===== config.mk =====
export PLATFORM = ihp-sg13g2
export DESIGN_NAME = masked_rand_gen
export DESIGN_NICKNAME = d
export VERILOG_FILES = /design/src/rtl/aes128_package.sv /design/src/rtl/lfsr_multistep.sv /design/src/rtl/shared_reg.sv /design/src/rtl/masked_rand_gen.sv
export SDC_FILE = /design/constraint.sdc
export NUM_CORES = 1
export LEC_CHECK = 0
export CORE_ASPECT_RATIO = 1.1
export CORE_MARGIN = 35
export CORE_UTILIZATION = 65
export DETAILED_ROUTE_END_ITERATION = 6
export DONT_BUFFER_PORTS = 1
export PLACE_DENSITY_LB_ADDON = 0.05
export SLEW_MARGIN = 10
export SYNTH_ARGS = -nofsm -noshare
export SYNTH_HDL_FRONTEND = slang
export SYNTH_SLANG_ARGS = --single-unit

===== constraint.sdc =====
create_clock -name in_clock -period 2.85 [get_ports in_clock]
set_input_delay 0.285 -clock in_clock [delete_from_list [all_inputs] [get_ports in_clock]]
set_output_delay 0.285 -clock in_clock [all_outputs]
set_load 0.01 [all_outputs]

===== src/rtl/aes128_package.sv =====
// ---------------------------------------------------------------------------
// aes128_package
// Shared constants and helpers for the masked-AES randomness path.
//   rng_state_e     : control states of masked_rand_gen
//   LFSR_TAPS       : feedback taps of the 64-bit Fibonacci LFSR
//                     (bits 63, 62, 60, 59)
//   LFSR_SEED_SUBST : value loaded instead of an all-zero seed, which would
//                     lock the LFSR up
//   num_quad()      : number of fresh random elements a masked multiplier
//                     with the given share count consumes per operation
// ---------------------------------------------------------------------------
package aes128_package;

  typedef enum logic [1:0] {
    IDLE   = 2'd0,
    WARMUP = 2'd1,
    RUN    = 2'd2
  } rng_state_e;

  localparam logic [63:0] LFSR_TAPS       = 64'hD800_0000_0000_0000;
  localparam logic [63:0] LFSR_SEED_SUBST = 64'h0000_0000_0000_0001;

  // One fresh element per unordered pair of shares.
  function automatic int num_quad(input int num_shares);
    return (num_shares * (num_shares - 1)) / 2;
  endfunction

endpackage


===== src/rtl/lfsr_multistep.sv =====
// ---------------------------------------------------------------------------
// lfsr_multistep
// Combinational STEPS-fold unrolling of a 64-bit Fibonacci LFSR.
// One step: fb = ^(s & TAPS); s' = {s[62:0], fb}.
//   state_i : current LFSR state
//   state_o : state after STEPS single steps
// ---------------------------------------------------------------------------
module lfsr_multistep
  import aes128_package::*;
#(
  parameter int          STEPS = 1,
  parameter logic [63:0] TAPS  = LFSR_TAPS
) (
  input  logic [63:0] state_i,
  output logic [63:0] state_o
);

  if (STEPS < 1) begin : g_bad_steps
    $error("lfsr_multistep: STEPS must be at least 1");
  end

  // Each stage owns its own nets so the chain is not one self-feeding array.
  for (genvar gi = 0; gi < STEPS; gi++) begin : g_step
    logic [63:0] cur;
    logic [63:0] nxt;
    if (gi == 0) begin : g_first
      assign cur = state_i;
    end else begin : g_rest
      assign cur = g_step[gi-1].nxt;
    end
    assign nxt = {cur[62:0], ^(cur & TAPS)};
  end

  assign state_o = g_step[STEPS-1].nxt;

endmodule


===== src/rtl/shared_reg.sv =====
// ---------------------------------------------------------------------------
// shared_reg
// Generic D register with asynchronous active-low reset.
//   clk_i  : clock, rising edge
//   rst_ni : asynchronous reset, active low; loads RESET_VAL
//   d_i    : next value
//   q_o    : registered value
// ---------------------------------------------------------------------------
module shared_reg #(
  parameter int               WIDTH     = 1,
  parameter logic [WIDTH-1:0] RESET_VAL = '0
) (
  input  logic             clk_i,
  input  logic             rst_ni,
  input  logic [WIDTH-1:0] d_i,
  output logic [WIDTH-1:0] q_o
);

  always_ff @(posedge clk_i or negedge rst_ni) begin
    if (!rst_ni) begin
      q_o <= RESET_VAL;
    end else begin
      q_o <= d_i;
    end
  end

endmodule


===== src/rtl/masked_rand_gen.sv =====
// ---------------------------------------------------------------------------
// masked_rand_gen
// LFSR-based source of fresh randomness for a masked multiplier.
// After a seed handshake the LFSR warms up for WARMUP_CYCLES advances, then
// presents one word per cycle; the consumer advances it with in_enable.
// Each advance applies OUT_W single LFSR steps so consecutive words share
// no state bits.
//   in_clock       : clock, rising edge
//   in_reset       : asynchronous reset, active low
//   in_seed        : 64-bit seed (zero is replaced by 64'h1)
//   in_seed_valid  : seed offered
//   out_seed_ready : seed accepted when high with in_seed_valid (low in WARMUP)
//   in_enable      : consumer takes the current word (honoured in RUN only)
//   out_valid      : out_r/out_p carry fresh randomness
//   out_r          : blinding randomness, NQ elements of BIT_WIDTH
//   out_p          : correction randomness, same packing
// Build option: define MASKED_RAND_GEN_ZERO_RAND_EN to tie out_r/out_p to
// zero in all states; control and handshake behaviour is unchanged.
// ---------------------------------------------------------------------------
module masked_rand_gen
  import aes128_package::*;
#(
  parameter int NUM_SHARES    = 2,
  parameter int BIT_WIDTH     = 1,
  parameter int WARMUP_CYCLES = 4,
  localparam int NQ    = num_quad(NUM_SHARES),
  localparam int R_W   = NQ * BIT_WIDTH,
  localparam int OUT_W = 2 * R_W
) (
  input  logic           in_clock,
  input  logic           in_reset,
  input  logic [63:0]    in_seed,
  input  logic           in_seed_valid,
  output logic           out_seed_ready,
  input  logic           in_enable,
  output logic           out_valid,
  output logic [R_W-1:0] out_r,
  output logic [R_W-1:0] out_p
);

  localparam int CNT_W = $clog2(WARMUP_CYCLES + 1);

  if (OUT_W > 64) begin : g_bad_width
    $error("masked_rand_gen: OUT_W exceeds the 64-bit LFSR state");
  end
  if (WARMUP_CYCLES < 1) begin : g_bad_warmup
    $error("masked_rand_gen: WARMUP_CYCLES must be at least 1");
  end

  rng_state_e       state_q, state_d;
  logic [1:0]       state_raw_q;
  logic [63:0]      s_q, s_d, s_adv;
  logic [CNT_W-1:0] cnt_q, cnt_d;
  logic             seed_take;

  shared_reg #(.WIDTH(2), .RESET_VAL(IDLE)) u_state_reg (
    .clk_i (in_clock),
    .rst_ni(in_reset),
    .d_i   (state_d),
    .q_o   (state_raw_q)
  );
  assign state_q = rng_state_e'(state_raw_q);

  shared_reg #(.WIDTH(64), .RESET_VAL(LFSR_SEED_SUBST)) u_lfsr_reg (
    .clk_i (in_clock),
    .rst_ni(in_reset),
    .d_i   (s_d),
    .q_o   (s_q)
  );

  shared_reg #(.WIDTH(CNT_W), .RESET_VAL('0)) u_cnt_reg (
    .clk_i (in_clock),
    .rst_ni(in_reset),
    .d_i   (cnt_d),
    .q_o   (cnt_q)
  );

  lfsr_multistep #(.STEPS(OUT_W), .TAPS(LFSR_TAPS)) u_step (
    .state_i(s_q),
    .state_o(s_adv)
  );

  assign out_seed_ready = (state_q != WARMUP);
  assign out_valid      = (state_q == RUN);
  assign seed_take      = in_seed_valid && out_seed_ready;

  always_comb begin
    state_d = state_q;
    s_d     = s_q;
    cnt_d   = cnt_q;
    unique case (state_q)
      IDLE: begin
        if (seed_take) begin
          s_d     = (in_seed == 64'h0) ? LFSR_SEED_SUBST : in_seed;
          cnt_d   = '0;
          state_d = WARMUP;
        end
      end
      WARMUP: begin
        s_d   = s_adv;
        cnt_d = cnt_q + CNT_W'(1);
        if (cnt_q == CNT_W'(WARMUP_CYCLES - 1)) begin
          state_d = RUN;
        end
      end
      RUN: begin
        // A new seed wins over a same-cycle advance.
        if (seed_take) begin
          s_d     = (in_seed == 64'h0) ? LFSR_SEED_SUBST : in_seed;
          cnt_d   = '0;
          state_d = WARMUP;
        end else if (in_enable) begin
          s_d = s_adv;
        end
      end
      default: begin
        state_d = IDLE;
      end
    endcase
  end

`ifdef MASKED_RAND_GEN_ZERO_RAND_EN
  assign out_r = '0;
  assign out_p = '0;
`else
  assign out_r = out_valid ? s_q[R_W-1:0]     : '0;
  assign out_p = out_valid ? s_q[OUT_W-1:R_W] : '0;
`endif

endmodule


-- Word-level counts from Yosys, hierarchy flattened
Index checks and enable logic that the tools add are counted.
Widths: inputs -> output; s select.
- multiply operators: 0
- equality and inequality tests: 8
- reductions and logical operators: 11
- multiplexer cells: 12
- divide/modulo/power cells: 0
- add/subtract/negate cells: 1
- bitwise operators: 0
- $lt $le $gt $ge: 0
- shift operators: 0
- operator list (operator ; number):
    $mux 64 ; 4
    $pmux 64 s3 ; 1
    $reduce_xor 64->1 ; 2
    $logic_not 64->1 ; 1
    $pmux 3 s2 ; 1
    $mux 2 ; 2
    $ne 2x1->1 const B ; 2
    $ne 2x2->1 const B ; 2
    $pmux 2 s2 ; 1
    $reduce_and 2->1 ; 2
    $add 3x1->3 const B ; 1
    $eq 3x2->1 const B ; 1
    $mux 3 ; 1
    $ne 3x2->1 const B ; 1
    $reduce_and 3->1 ; 1
    $reduce_bool 3->1 ; 1
    $eq 2x1->1 const B ; 1
    $eq 2x2->1 const B ; 1
    $logic_not 2->1 ; 1
    $mux 1 ; 2
    $reduce_bool 2->1 ; 1
    $reduce_or 2->1 ; 1
    $logic_and 1x1->1 ; 1
- register bits after elaboration: 69
- bits in writable memories: 0
- memory bits (read-only): 0
- input port bits: 68
- latch bits: 0
- memories kept: 0

-- Depth between registers and ports, before layout
Gate-level depths: netlist of the first run.
- depth in word-level cells: 4
- depth in mapped cells: 9

-- Cells and area by module
A second synthesis of the first run with hierarchy kept.
- cells, all modules: 398
- area total of the unflattened synthesis: 6313.5 um2
- modules (own cells, without submodules) (module ; times used ; cells an instance ; area an instance (um2) ; sequential area each (um2)):
    shared_reg at u_lfsr_reg ; 1 ; 66 ; 3149.8 ; 3135.3
    masked_rand_gen ; 1 ; 260 ; 2396.2 ; 0.0
    lfsr_multistep ; 1 ; 67 ; 522.5 ; 0.0
    shared_reg at u_cnt_reg ; 1 ; 3 ; 147.0 ; 147.0
    shared_reg at u_state_reg ; 1 ; 2 ; 98.0 ; 98.0

-- Least setup slack after synthesis of the first run
OpenSTA, ideal clock, no wires.
- path type: register to register
- start point: register u_state_reg.q_o[0]
- end point: register u_lfsr_reg.q_o[1]
- stages on the path, launching flop included: 8
- path buffers: 2
- arrival time: 912 ps
- setup time: 122 ps
- clock period less this slack: 1034 ps
- data required time: 2728 ps
- setup slack: 1816 ps
- path through: dfrbpq_1 -> buf_8 -> nor2b_2 -> inv_2 -> o21ai_1 -> buf_8 -> mux2_1 -> mux2_1
- longest elaborated chain between the ends: 4
- ends and longest elaborated chain (what ; line ; source):
    start: declaration ; shared_reg.sv:16 ; output logic [WIDTH-1:0] q_o
    start signal: assignment ; shared_reg.sv:23 ; q_o <= d_i;
    $ne 2x1->1 * ; masked_rand_gen.sv:83 ; assign out_seed_ready = (state_q != WARMUP);
    named net out_seed_ready ; masked_rand_gen.sv:34 ; output logic out_seed_ready,
    $logic_and 1x1->1 * ; masked_rand_gen.sv:85 ; assign seed_take = in_seed_valid && out_seed_ready;
    $ne 3x2->1 (no line) (tied with other cells) ; n/a ;
    $reduce_and 3->1 (no line) or $pmux 64 s3 (tied branches) ; n/a ;
    end signal: assignment ; shared_reg.sv:23 ;
    end: declaration ; shared_reg.sv:16 ;
Mark *: on every way through the listed nets, which the timed path passes. The rest lies on a longest branch.
A chain may end at the register's enable or synchronous reset.

-- Final worst setup path of the first run
- start point: register u_state_reg.q_o[0]
- end point: register u_lfsr_reg.q_o[34]
The elaborated chain is that of the path after synthesis.

==> impl_metrics.yaml, run 1 <==
run_status:
  status: "finished with violations"
  violations: "fanout limit"
grt:
  grt_usage_pct: 6.15
  grt-ovfl-total: 0
  grt_pass1_wl_mm: 19.6
  grt_pass1_vias: 2935
  antenna_found_initial: 0
  grt_max_degree: 70
synth:
  syn_area_mm2: 0.00652
  syn_inst: 407
  synth-seq-cells: 69
  yosys-top-cells-count: "a21oi_1, dfrbpq_1, nor2_1, and2_1, nor4_1"
  synth_top_area_share_pct: 51.8
  yosysMostFrequentCell: "a21oi_1"
  ys.warnings.count: 1
  syn-num-nets: 475
  synth.area.top_cells: "dfrbpq_1, a21oi_1, and2_1"
  synth-seq-area-share_pct: 51.8
  yosys_most_used_dff: "dfrbpq_1"
  syn_area_per_cell_um2: 16.0
  yosys.area.top_type: "dfrbpq_1"
  synth_cell_types: 23
run:
  maxCapViolations: 0
critical_path:
  rr_startpoint: "u_state_reg.q_o[0]$_DFFE_PN0P_"
  crit_start: "u_state_reg.q_o[0]$_DFFE_PN0P_"
  cp_max_fo: 8
  path_cells: "nor2b_2, inv_2, o21ai_1, buf_1, buf_1, buf_1, and2_1, a21oi_1, a21oi_1"
  ff2ff_setup_slack_ns: 1.27
  worstSetupStartpointType: "flop"
  critPathMaxStageDelay_ns: 0.22
  cpMaxStageDelayCell: "dfrbpq_1"
  critPathMostFrequentCell: "buf_1"
  worst-path-buf-inv: 4
  end_kind: "flop"
  arrival_ns: 1.78
  crit_family: "buffers and inverters"
  crit_required_ns: 3.05
  worstSetupPathType: "flop to flop"
sta:
  relSlewSlack_pct: 85.7
  holdWs_ns: 0.0611
  hold_viol: 0
  finalCritPeriodShare_pct: 55.3
  setup-tns-final_ns: 0
  drv_slew: 0
  setup_viol: 0
  worst_pin_slew_ns: 0.359
  fmax_mhz: 635
  drv_fanout: 1
  skew_ns: 0.00309
  rsz0062_at_grt: "no"
  min_period_ns: 1.58
routing:
  dr.pass1.iters: 4
  drc: 0
  avgViaCountPerCell: 6.51
  ant_nets: 0
  vias: 2899
  routedWlPerCell_um: 29.2
  drtIter0Drc: 215
  wirelength_mm: 13.0
layout:
  final_nets: 504
  fill_cells: 453
  drive_gt1_share_pct: 4.49
  ff_latch_area_mm2: 0.00338
  fin_cells: 445
  multi_input_area_mm2: 0.00275
  diodes: 0
  area_growth_syn_to_layout_pct: 5.70
  final_core_util_pct: 71.1
place:
  hpwl_mm: 10.2
  portBuffers: 0
  gp_congestion: 0.531
  dp_cells: 417
floorplanning:
  start_util_pct: 67.2
  die_h_um: 175
  num_rows: 27
  die_area_mm2: 0.0290
  io_pins: 72
  n_tap_cell: 0
  core_area_mm2: 0.00970
  die_x_um: 166
cts:
  cts.repair.resized: 0
  cts_sinks: 69
  worstSkewPairLatency_ns: 0.33
  clock_path_buffers: 2
  numCtsBuffers: 17
  hold_buffers: 0
  post-cts-setup-buffer-count: 0
  root_buffer: "buf_4"
  cts_tree: "done"
  htree_levels: 4
  clk_pin_slew_ns: 0.03
worst_hold_path:
  min_path_type: "input port to async pin"
cells by family after synthesis:
logic type      share of synthesized area, %
flops                                   51.8
compound gates                          18.5
mux                                     1.11
simple gates                            21.2
xor+xnor                                1.34
buf+inv                                 6.01
cell usage in the layout (no fill, tap or decap):
cell,instances
nand4_1,4
mux2_1,4
a21oi_1,125
nor4_1,17
inv_1,15
dfrbpq_1,69
nand2_1,2
a22oi_1,1
xor2_1,3
nor2b_2,1
buf_8,16
and2_1,61
or2_1,2
xnor2_1,3
nand2b_1,3
buf_1,39
nor3_1,2
nand3_1,1
buf_4,1
nand2b_2,1
o21ai_1,7
nor2_1,67
inv_2,1
layer usage:
| layer | routed length, µm | track usage [%] | up-vias |
|---|---|---|---|
| Metal1 | - | - | 1514 |
| Metal2 | 6730 | 15.4 | 1328 |
| Metal3 | 5870 | 9.65 | 57 |
| Metal4 | 380 | 0 | 0 |
| Metal5 | 0 | 0 | - |
worst paths after layout:
path / cells after the start / end
max: 9 / u_lfsr_reg.q_o[34]$_DFFE_PN0P_
min: 0 / u_lfsr_reg.q_o[32]$_DFFE_PN0P_
max reg2reg: 9 / u_lfsr_reg.q_o[34]$_DFFE_PN0P_
min reg2reg: 2 / u_lfsr_reg.q_o[13]$_DFFE_PN0P_
max in group asynchronous: 0 / u_lfsr_reg.q_o[28]$_DFFE_PN0P_
min in group in_clock: 2 / u_lfsr_reg.q_o[39]$_DFFE_PN0P_
stage by stage:
stage / area (µm²) / setup WS, ns
after detailed placement: 6440 / 1.28
final: 6890 / 1.27
after global routing: 6890 / 1.14
after floorplan: 6520 / 1.82
after global placement: 6440 / 1.36
after CTS: 6890 / 1.27
layout make-up:
cell class	count	area share, %
clock buffers	17	5.68
clock inverters	11	0.868
inverters	5	0.421
multi-input cells	304	39.9
flip-flops and latches	69	49.0
repair buffers	39	4.11
state kept, by name, summed over array words and instances (netlist names):
| register | flops |
|---|---|
| u_state_reg.q_o | 2 |
| u_lfsr_reg.q_o | 64 |
| u_cnt_reg.q_o | 3 |
Power of run 1 is not shown: default switching activity piles up to over one toggle a cycle in this logic, so the estimate is an artifact.
==> run 2: changes to the inputs <==
- ABC_AREA: default -> 1
- CORE_UTILIZATION: 65 -> 57
- clock period: 2.85 -> 1.4 ns (I/O delays scaled with it)
==> run 2 against run 1 <==
  * The flow still finishes with violations (fanout limit)
  * Via count is 14% higher
  * Register-to-register slack lost 1.1 ns
  * Sequential share of layout area decreased by 9.4 points
  * Utilization decreased by 0.25 points
  * Wire length rose by 11%
  * Non-clock buffer count rose by 77
  * Hold slack lost 0.042 ns
  * Die area is 14% higher
  * Critical endpoint is now u_lfsr_reg.q_o[45]$_DFFE_PN0P_
==> impl_metrics.yaml, run 2 <==
synth:
  syn_inst: 453
  synth_top_area_share_pct: 47.5
  syn-num-nets: 521
  synth-seq-cells: 69
  syn_area_per_cell_um2: 15.7
  syn_area_mm2: 0.00712
  yosys.area.top_type: "dfrbpq_1"
  ys.warnings.count: 1
  synth.area.top_cells: "dfrbpq_1, a21oi_2, a22oi_1"
  yosys_most_used_dff: "dfrbpq_1"
  synth-seq-area-share_pct: 47.5
  synth_cell_types: 23
  yosys-top-cells-count: "nand2_1, dfrbpq_1, inv_1, a22oi_1, a21oi_2"
  yosysMostFrequentCell: "nand2_1"
cts:
  post-cts-setup-buffer-count: 0
  cts.repair.resized: 0
  clk_pin_slew_ns: 0.03
  worstSkewPairLatency_ns: 0.33
  numCtsBuffers: 17
  hold_buffers: 64
  cts_sinks: 69
  htree_levels: 4
  clock_path_buffers: 2
  cts_tree: "done"
  root_buffer: "buf_4"
sta:
  finalCritPeriodShare_pct: 88.7
  min_period_ns: 1.24
  skew_ns: 0.00282
  worst_pin_slew_ns: 0.254
  hold_viol: 0
  drv_fanout: 2
  holdWs_ns: 0.0194
  fmax_mhz: 806
  setup-tns-final_ns: 0
  drv_slew: 0
  rsz0062_at_grt: "no"
  worst_slack_ns: 0.159
  relSlewSlack_pct: 89.9
  setup_viol: 0
critical_path:
  cpMaxStageDelayCell: "dfrbpq_1"
  worstSetupStartpointType: "flop"
  worstSetupPathType: "flop to flop"
  crit_required_ns: 1.60
  worst-path-buf-inv: 4
  arrival_ns: 1.44
  end_kind: "flop"
  path_cells: "inv_4, nor2_2, a21oi_2, nand2_2, inv_4, buf_1, buf_1, a21oi_2, a22oi_1"
  critPathMaxStageDelay_ns: 0.21
  cp_max_fo: 8
  crit_family: "buffers and inverters"
floorplanning:
  start_util_pct: 59.2
  die_h_um: 187
  n_tap_cell: 0
  io_pins: 72
  core_area_mm2: 0.0120
  die_x_um: 177
  die_area_mm2: 0.0331
  num_rows: 30
power:
  cellPowerDensity_mw_per_mm2: 1120
  ir_worst_vdd_uv: 10200
  leakage_nw: 288
layout:
  area_growth_syn_to_layout_pct: 19.7
  largest_reg_flops: 64
  fin_cells: 570
  regMostFlops: "u_lfsr_reg.q_o"
  layout_commonest_cell: "nand2_1"
  diodes: 0
  final_cell_mix: "nand2_1, inv_1, dfrbpq_1, dlygate4sd3_1, a22oi_1"
  final_nets: 629
  reg.largest.list: "u_lfsr_reg.q_o x64, u_cnt_reg.q_o x3, u_state_reg.q_o x2"
  drive_gt1_share_pct: 15.3
routing:
  drtIter0Drc: 170
  vias: 3310
  ant_nets: 0
  wirelength_mm: 14.4
  drc: 0
  routedWlPerCell_um: 25.3
  avgViaCountPerCell: 5.81
  dr.pass1.iters: 4
grt:
  antenna_found_initial: 0
  grt_max_degree: 70
  grt-ovfl-total: 0
  grt_usage_pct: 5.90
  grt_pass1_vias: 3436
  grt_pass1_wl_mm: 22.4
run:
  maxCapViolations: 0
place:
  portBuffers: 0
  gp_congestion: 0.510
  place_worst_setup_slack_ns: 0.158
  dp_cells: 477
  hpwl_mm: 10.4
worst_hold_path:
  min_path_type: "input port to flop"
run_status:
  violations: "fanout limit"
  status: "finished with violations"
## run 2: cell count changes after synthesis, moves of 6 or more
| cell | previous run | this run |
|---|---|---|
| buf_8 | 8 | 2 |
| inv_1 | 4 | 67 |
| nand2_1 | 2 | 89 |
| nor4_1 | 17 | 0 |
| buf_1 | 9 | 1 |
| nor2_1 | 67 | 49 |
| and2_1 | 61 | 1 |
| buf_4 | 0 | 10 |
| a22oi_1 | 1 | 62 |
| a21oi_2 | 0 | 52 |
| a21oi_1 | 125 | 15 |
| buf_16 | 0 | 6 |
## run 2: routing by layer
layer / routed length (µm) / up-vias / GRT usage, %
Metal1: - / 1766 / -
Metal2: 7940 / 1469 / 15.0
Metal3: 6080 / 75 / 9.15
Metal4: 414 / 0 / 0.0389
Metal5: 0 / - / 0
## run 2: final cells by class
| cell class | count | area [µm²] |
|---|---|---|
| flip-flops and latches | 69 | 3380 |
| inverters | 72 | 423 |
| repair buffers | 116 | 1490 |
| clock inverters | 11 | 59.9 |
| fillers | 554 | 3510 |
| multi-input cells | 285 | 2770 |
| clock buffers | 17 | 392 |
## run 2: power breakdown
part	internal [mW]	switching [mW]
combinational	1.44	2.12
sequential	4.17	0.351
clock	0.884	0.550
total	6.49	3.02
## run 2: per-stage QoR
| stage | cell area (µm²) | util [%] | total power, mW |
|---|---|---|---|
| after floorplan | 7120 | - | 7.66 |
| after global placement | 6980 | 58.0 | 7.84 |
| after detailed placement | 6980 | 58.0 | 7.94 |
| after CTS | 8480 | 70.5 | 9.52 |
| after global routing | 8520 | 70.8 | 10.1 |
| final | 8520 | 70.8 | 9.51 |
## run 2: tightest hold or removal path: stages
cell	delay, ns
inv_1	0.02
a21oi_1	0.06
o21ai_1	0.05
o21ai_1	0.04
## run 2: final timing paths
kind                                                 from                        endpoint  slack, ns  depth (start not counted)
hold reg to reg              u_cnt_reg.q_o[1]$_DFFE_PN0P_    u_cnt_reg.q_o[1]$_DFFE_PN0P_       0.29                          2
setup / recovery           u_state_reg.q_o[0]$_DFFE_PN0P_  u_lfsr_reg.q_o[45]$_DFFE_PN0P_       0.16                          9
setup reg to reg           u_state_reg.q_o[0]$_DFFE_PN0P_  u_lfsr_reg.q_o[45]$_DFFE_PN0P_       0.16                          9
min in group asynchronous                        in_reset  u_lfsr_reg.q_o[55]$_DFFE_PN0P_       0.06                          1
max in group asynchronous                        in_reset  u_lfsr_reg.q_o[16]$_DFFE_PN0P_       1.28                          1
hold / removal                                 in_seed[1]   u_lfsr_reg.q_o[1]$_DFFE_PN0P_       0.02                          4
## run 2: kinds of logic (layout without fill, tap and decap cells)
| logic type | count (synthesis) | in the layout | share of synthesized area, % |
|---|---|---|---|
| simple gates | 146 | 146 | 15.3 |
| buf+inv | 99 | 216 | 13.6 |
| xor+xnor | 5 | 5 | 1.02 |
| compound gates | 134 | 134 | 22.6 |
| flops | 69 | 69 | 47.5 |
No activity file was read; power rests on OpenSTA's default activity.
==> run 3: changes to the inputs <==
- CORE_UTILIZATION: 57 -> 63
- clock period: 1.4 -> 1.15 ns (I/O delays scaled with it)
==> run 3 against run 2 <==
  * The run still ends with fanout limit unresolved
  * Hold slack better by 0.047 ns
  * Clock power rose by 22%
  * Flip-flop and latch count stayed put
  * Total power is 28% higher
  * Global-route usage rose by 0.50 points
  * Critical endpoint is now u_lfsr_reg.q_o[54]$_DFFE_PN0P_
==> impl_metrics.yaml, run 3 (synthesis results as in run 2) <==
routing:
  wirelength_mm: 15.1
  wl_metal2_mm: 8.19
  drc: 0
  vias: 3399
  avgViaCountPerCell: 5.92
  route.metal3.wl_mm: 6.37
  ant_nets: 0
  drtIter0Drc: 195
  top_layer_used: "Metal4"
  routedWlPerCell_um: 26.2
  wl_metal4_um: 499
  dr.pass1.iters: 4
layout:
  fill_cells: 387
  regMostFlops: "u_lfsr_reg.q_o"
  drive_gt1_share_pct: 19.2
  area_growth_syn_to_layout_pct: 22.7
  final_nets: 633
  layout_commonest_cell: "nand2_1"
  final_cell_mix: "nand2_1, inv_1, dfrbpq_1, dlygate4sd3_1, a22oi_1"
  reg.largest.list: "u_lfsr_reg.q_o x64, u_cnt_reg.q_o x3, u_state_reg.q_o x2"
  final_core_util_pct: 81.5
  fin_cells: 574
  diodes: 0
  largest_reg_flops: 64
  final_cell_area_mm2: 0.00874
cts:
  htree_levels: 4
  numCtsBuffers: 17
  cts_tree: "done"
  worstSkewPairLatency_ns: 0.33
  clock_path_buffers: 2
  root_buffer: "buf_4"
  clk_pin_slew_ns: 0.03
  cts_sinks: 69
grt:
  grt-ovfl-total: 0
  grt_pass1_wl_mm: 22.6
  antenna_found_initial: 0
  grt_max_degree: 70
  grt_usage_pct: 6.41
  grt_pass1_vias: 3397
place:
  hpwl_mm: 10.2
  place_area_mm2: 0.00708
  dp_cells: 475
  portBuffers: 0
  gp_congestion: 0.519
  place_worst_setup_slack_ns: 0.00758
floorplanning:
  n_tap_cell: 0
  io_pins: 72
  core_area_mm2: 0.0107
  die_h_um: 181
  die_area_mm2: 0.0311
  num_rows: 28
  start_util_pct: 66.4
  die_x_um: 171
power:
  power_mw: 12.1
  cellPowerDensity_mw_per_mm2: 1390
  ir_worst_vdd_uv: 12700
  leakage_nw: 207
sta:
  finalCritPeriodShare_pct: 94.5
  min_period_ns: 1.09
  worst_slack_ns: 0.0638
  skew_ns: 0.00419
  worst_pin_slew_ns: 0.685
  fmax_mhz: 921
  hold_viol: 0
  drv_fanout: 3
  drv_slew: 0
  setup_viol: 0
  setup-tns-final_ns: 0
  holdWs_ns: 0.0660
  relSlewSlack_pct: 72.7
run_status:
  violations: "fanout limit"
  status: "finished with violations"
critical_path:
  arrival_ns: 1.28
  worstSetupStartpointType: "flop"
  path_cells: "inv_2, nor2_2, nand2b_1, nand2_2, buf_8, buf_2, buf_8, nand2_1, a22oi_1"
  critPathMaxStageDelay_ns: 0.20
  cp_max_fo: 8
  crit_required_ns: 1.34
  worstSetupPathType: "flop to flop"
  critPathMostFrequentCell: "buf_8"
  cpMaxStageDelayCell: "dfrbpq_1"
  end_kind: "flop"
worst_hold_path:
  min_path_type: "input port to flop"
run:
  maxCapViolations: 0
[run 3: changes by cell type in the layout (fill, tap and decap cells not counted), sizes merged]
cell	before	now
buf	69	71
dlygate4sd3	64	66
[run 3: repair_timing]
item,in CTS,in global routing
hold endpoints to repair,137,48
hold buffers,65,2
gates resized for setup,1,11
setup endpoints to repair,1,51
pin swaps,0,2
setup buffers,0,4
cloned,0,0
[run 3: final timing paths]
path	to	slack (ns)	from	cells past startpoint
max	u_lfsr_reg.q_o[54]$_DFFE_PN0P_	0.06	u_state_reg.q_o[1]$_DFFE_PN0P_	9
min	u_lfsr_reg.q_o[2]$_DFFE_PN0P_	0.07	in_enable	4
max reg2reg	u_lfsr_reg.q_o[54]$_DFFE_PN0P_	0.06	u_state_reg.q_o[1]$_DFFE_PN0P_	9
min reg2reg	u_cnt_reg.q_o[1]$_DFFE_PN0P_	0.29	u_cnt_reg.q_o[1]$_DFFE_PN0P_	2
max in group asynchronous	u_lfsr_reg.q_o[33]$_DFFE_PN0P_	0.11	in_reset	2
min in group asynchronous	u_cnt_reg.q_o[2]$_DFFE_PN0P_	0.88	in_reset	1
[run 3: layout make-up]
cell class              instances  area (µm²)  share of cell area, %
clock buffers                  17         392                   4.49
clock inverters                11        59.9                  0.685
inverters                      72         423                   4.84
multi-input cells             285        2770                   31.7
flip-flops and latches         69        3380                   38.7
repair buffers                120        1710                   19.6
[run 3: power breakdown]
group	switching, mW	internal [mW]
clock	0.675	1.08
combinational	2.72	2.14
sequential	0.440	5.08
total	3.84	8.29
[run 3: critical path, delay by kind of cell (launching register included)]
kind            cells  cell delay [ns]
compound gates      1             0.11
buf+inv             4             0.33
flops               1             0.20
simple gates        4             0.30
[run 3: layer usage]
metal,up-vias,GRT usage (%)
Metal5,-,0
Metal3,80,9.88
Metal2,1549,16.4
Metal4,0,0
Metal1,1770,-
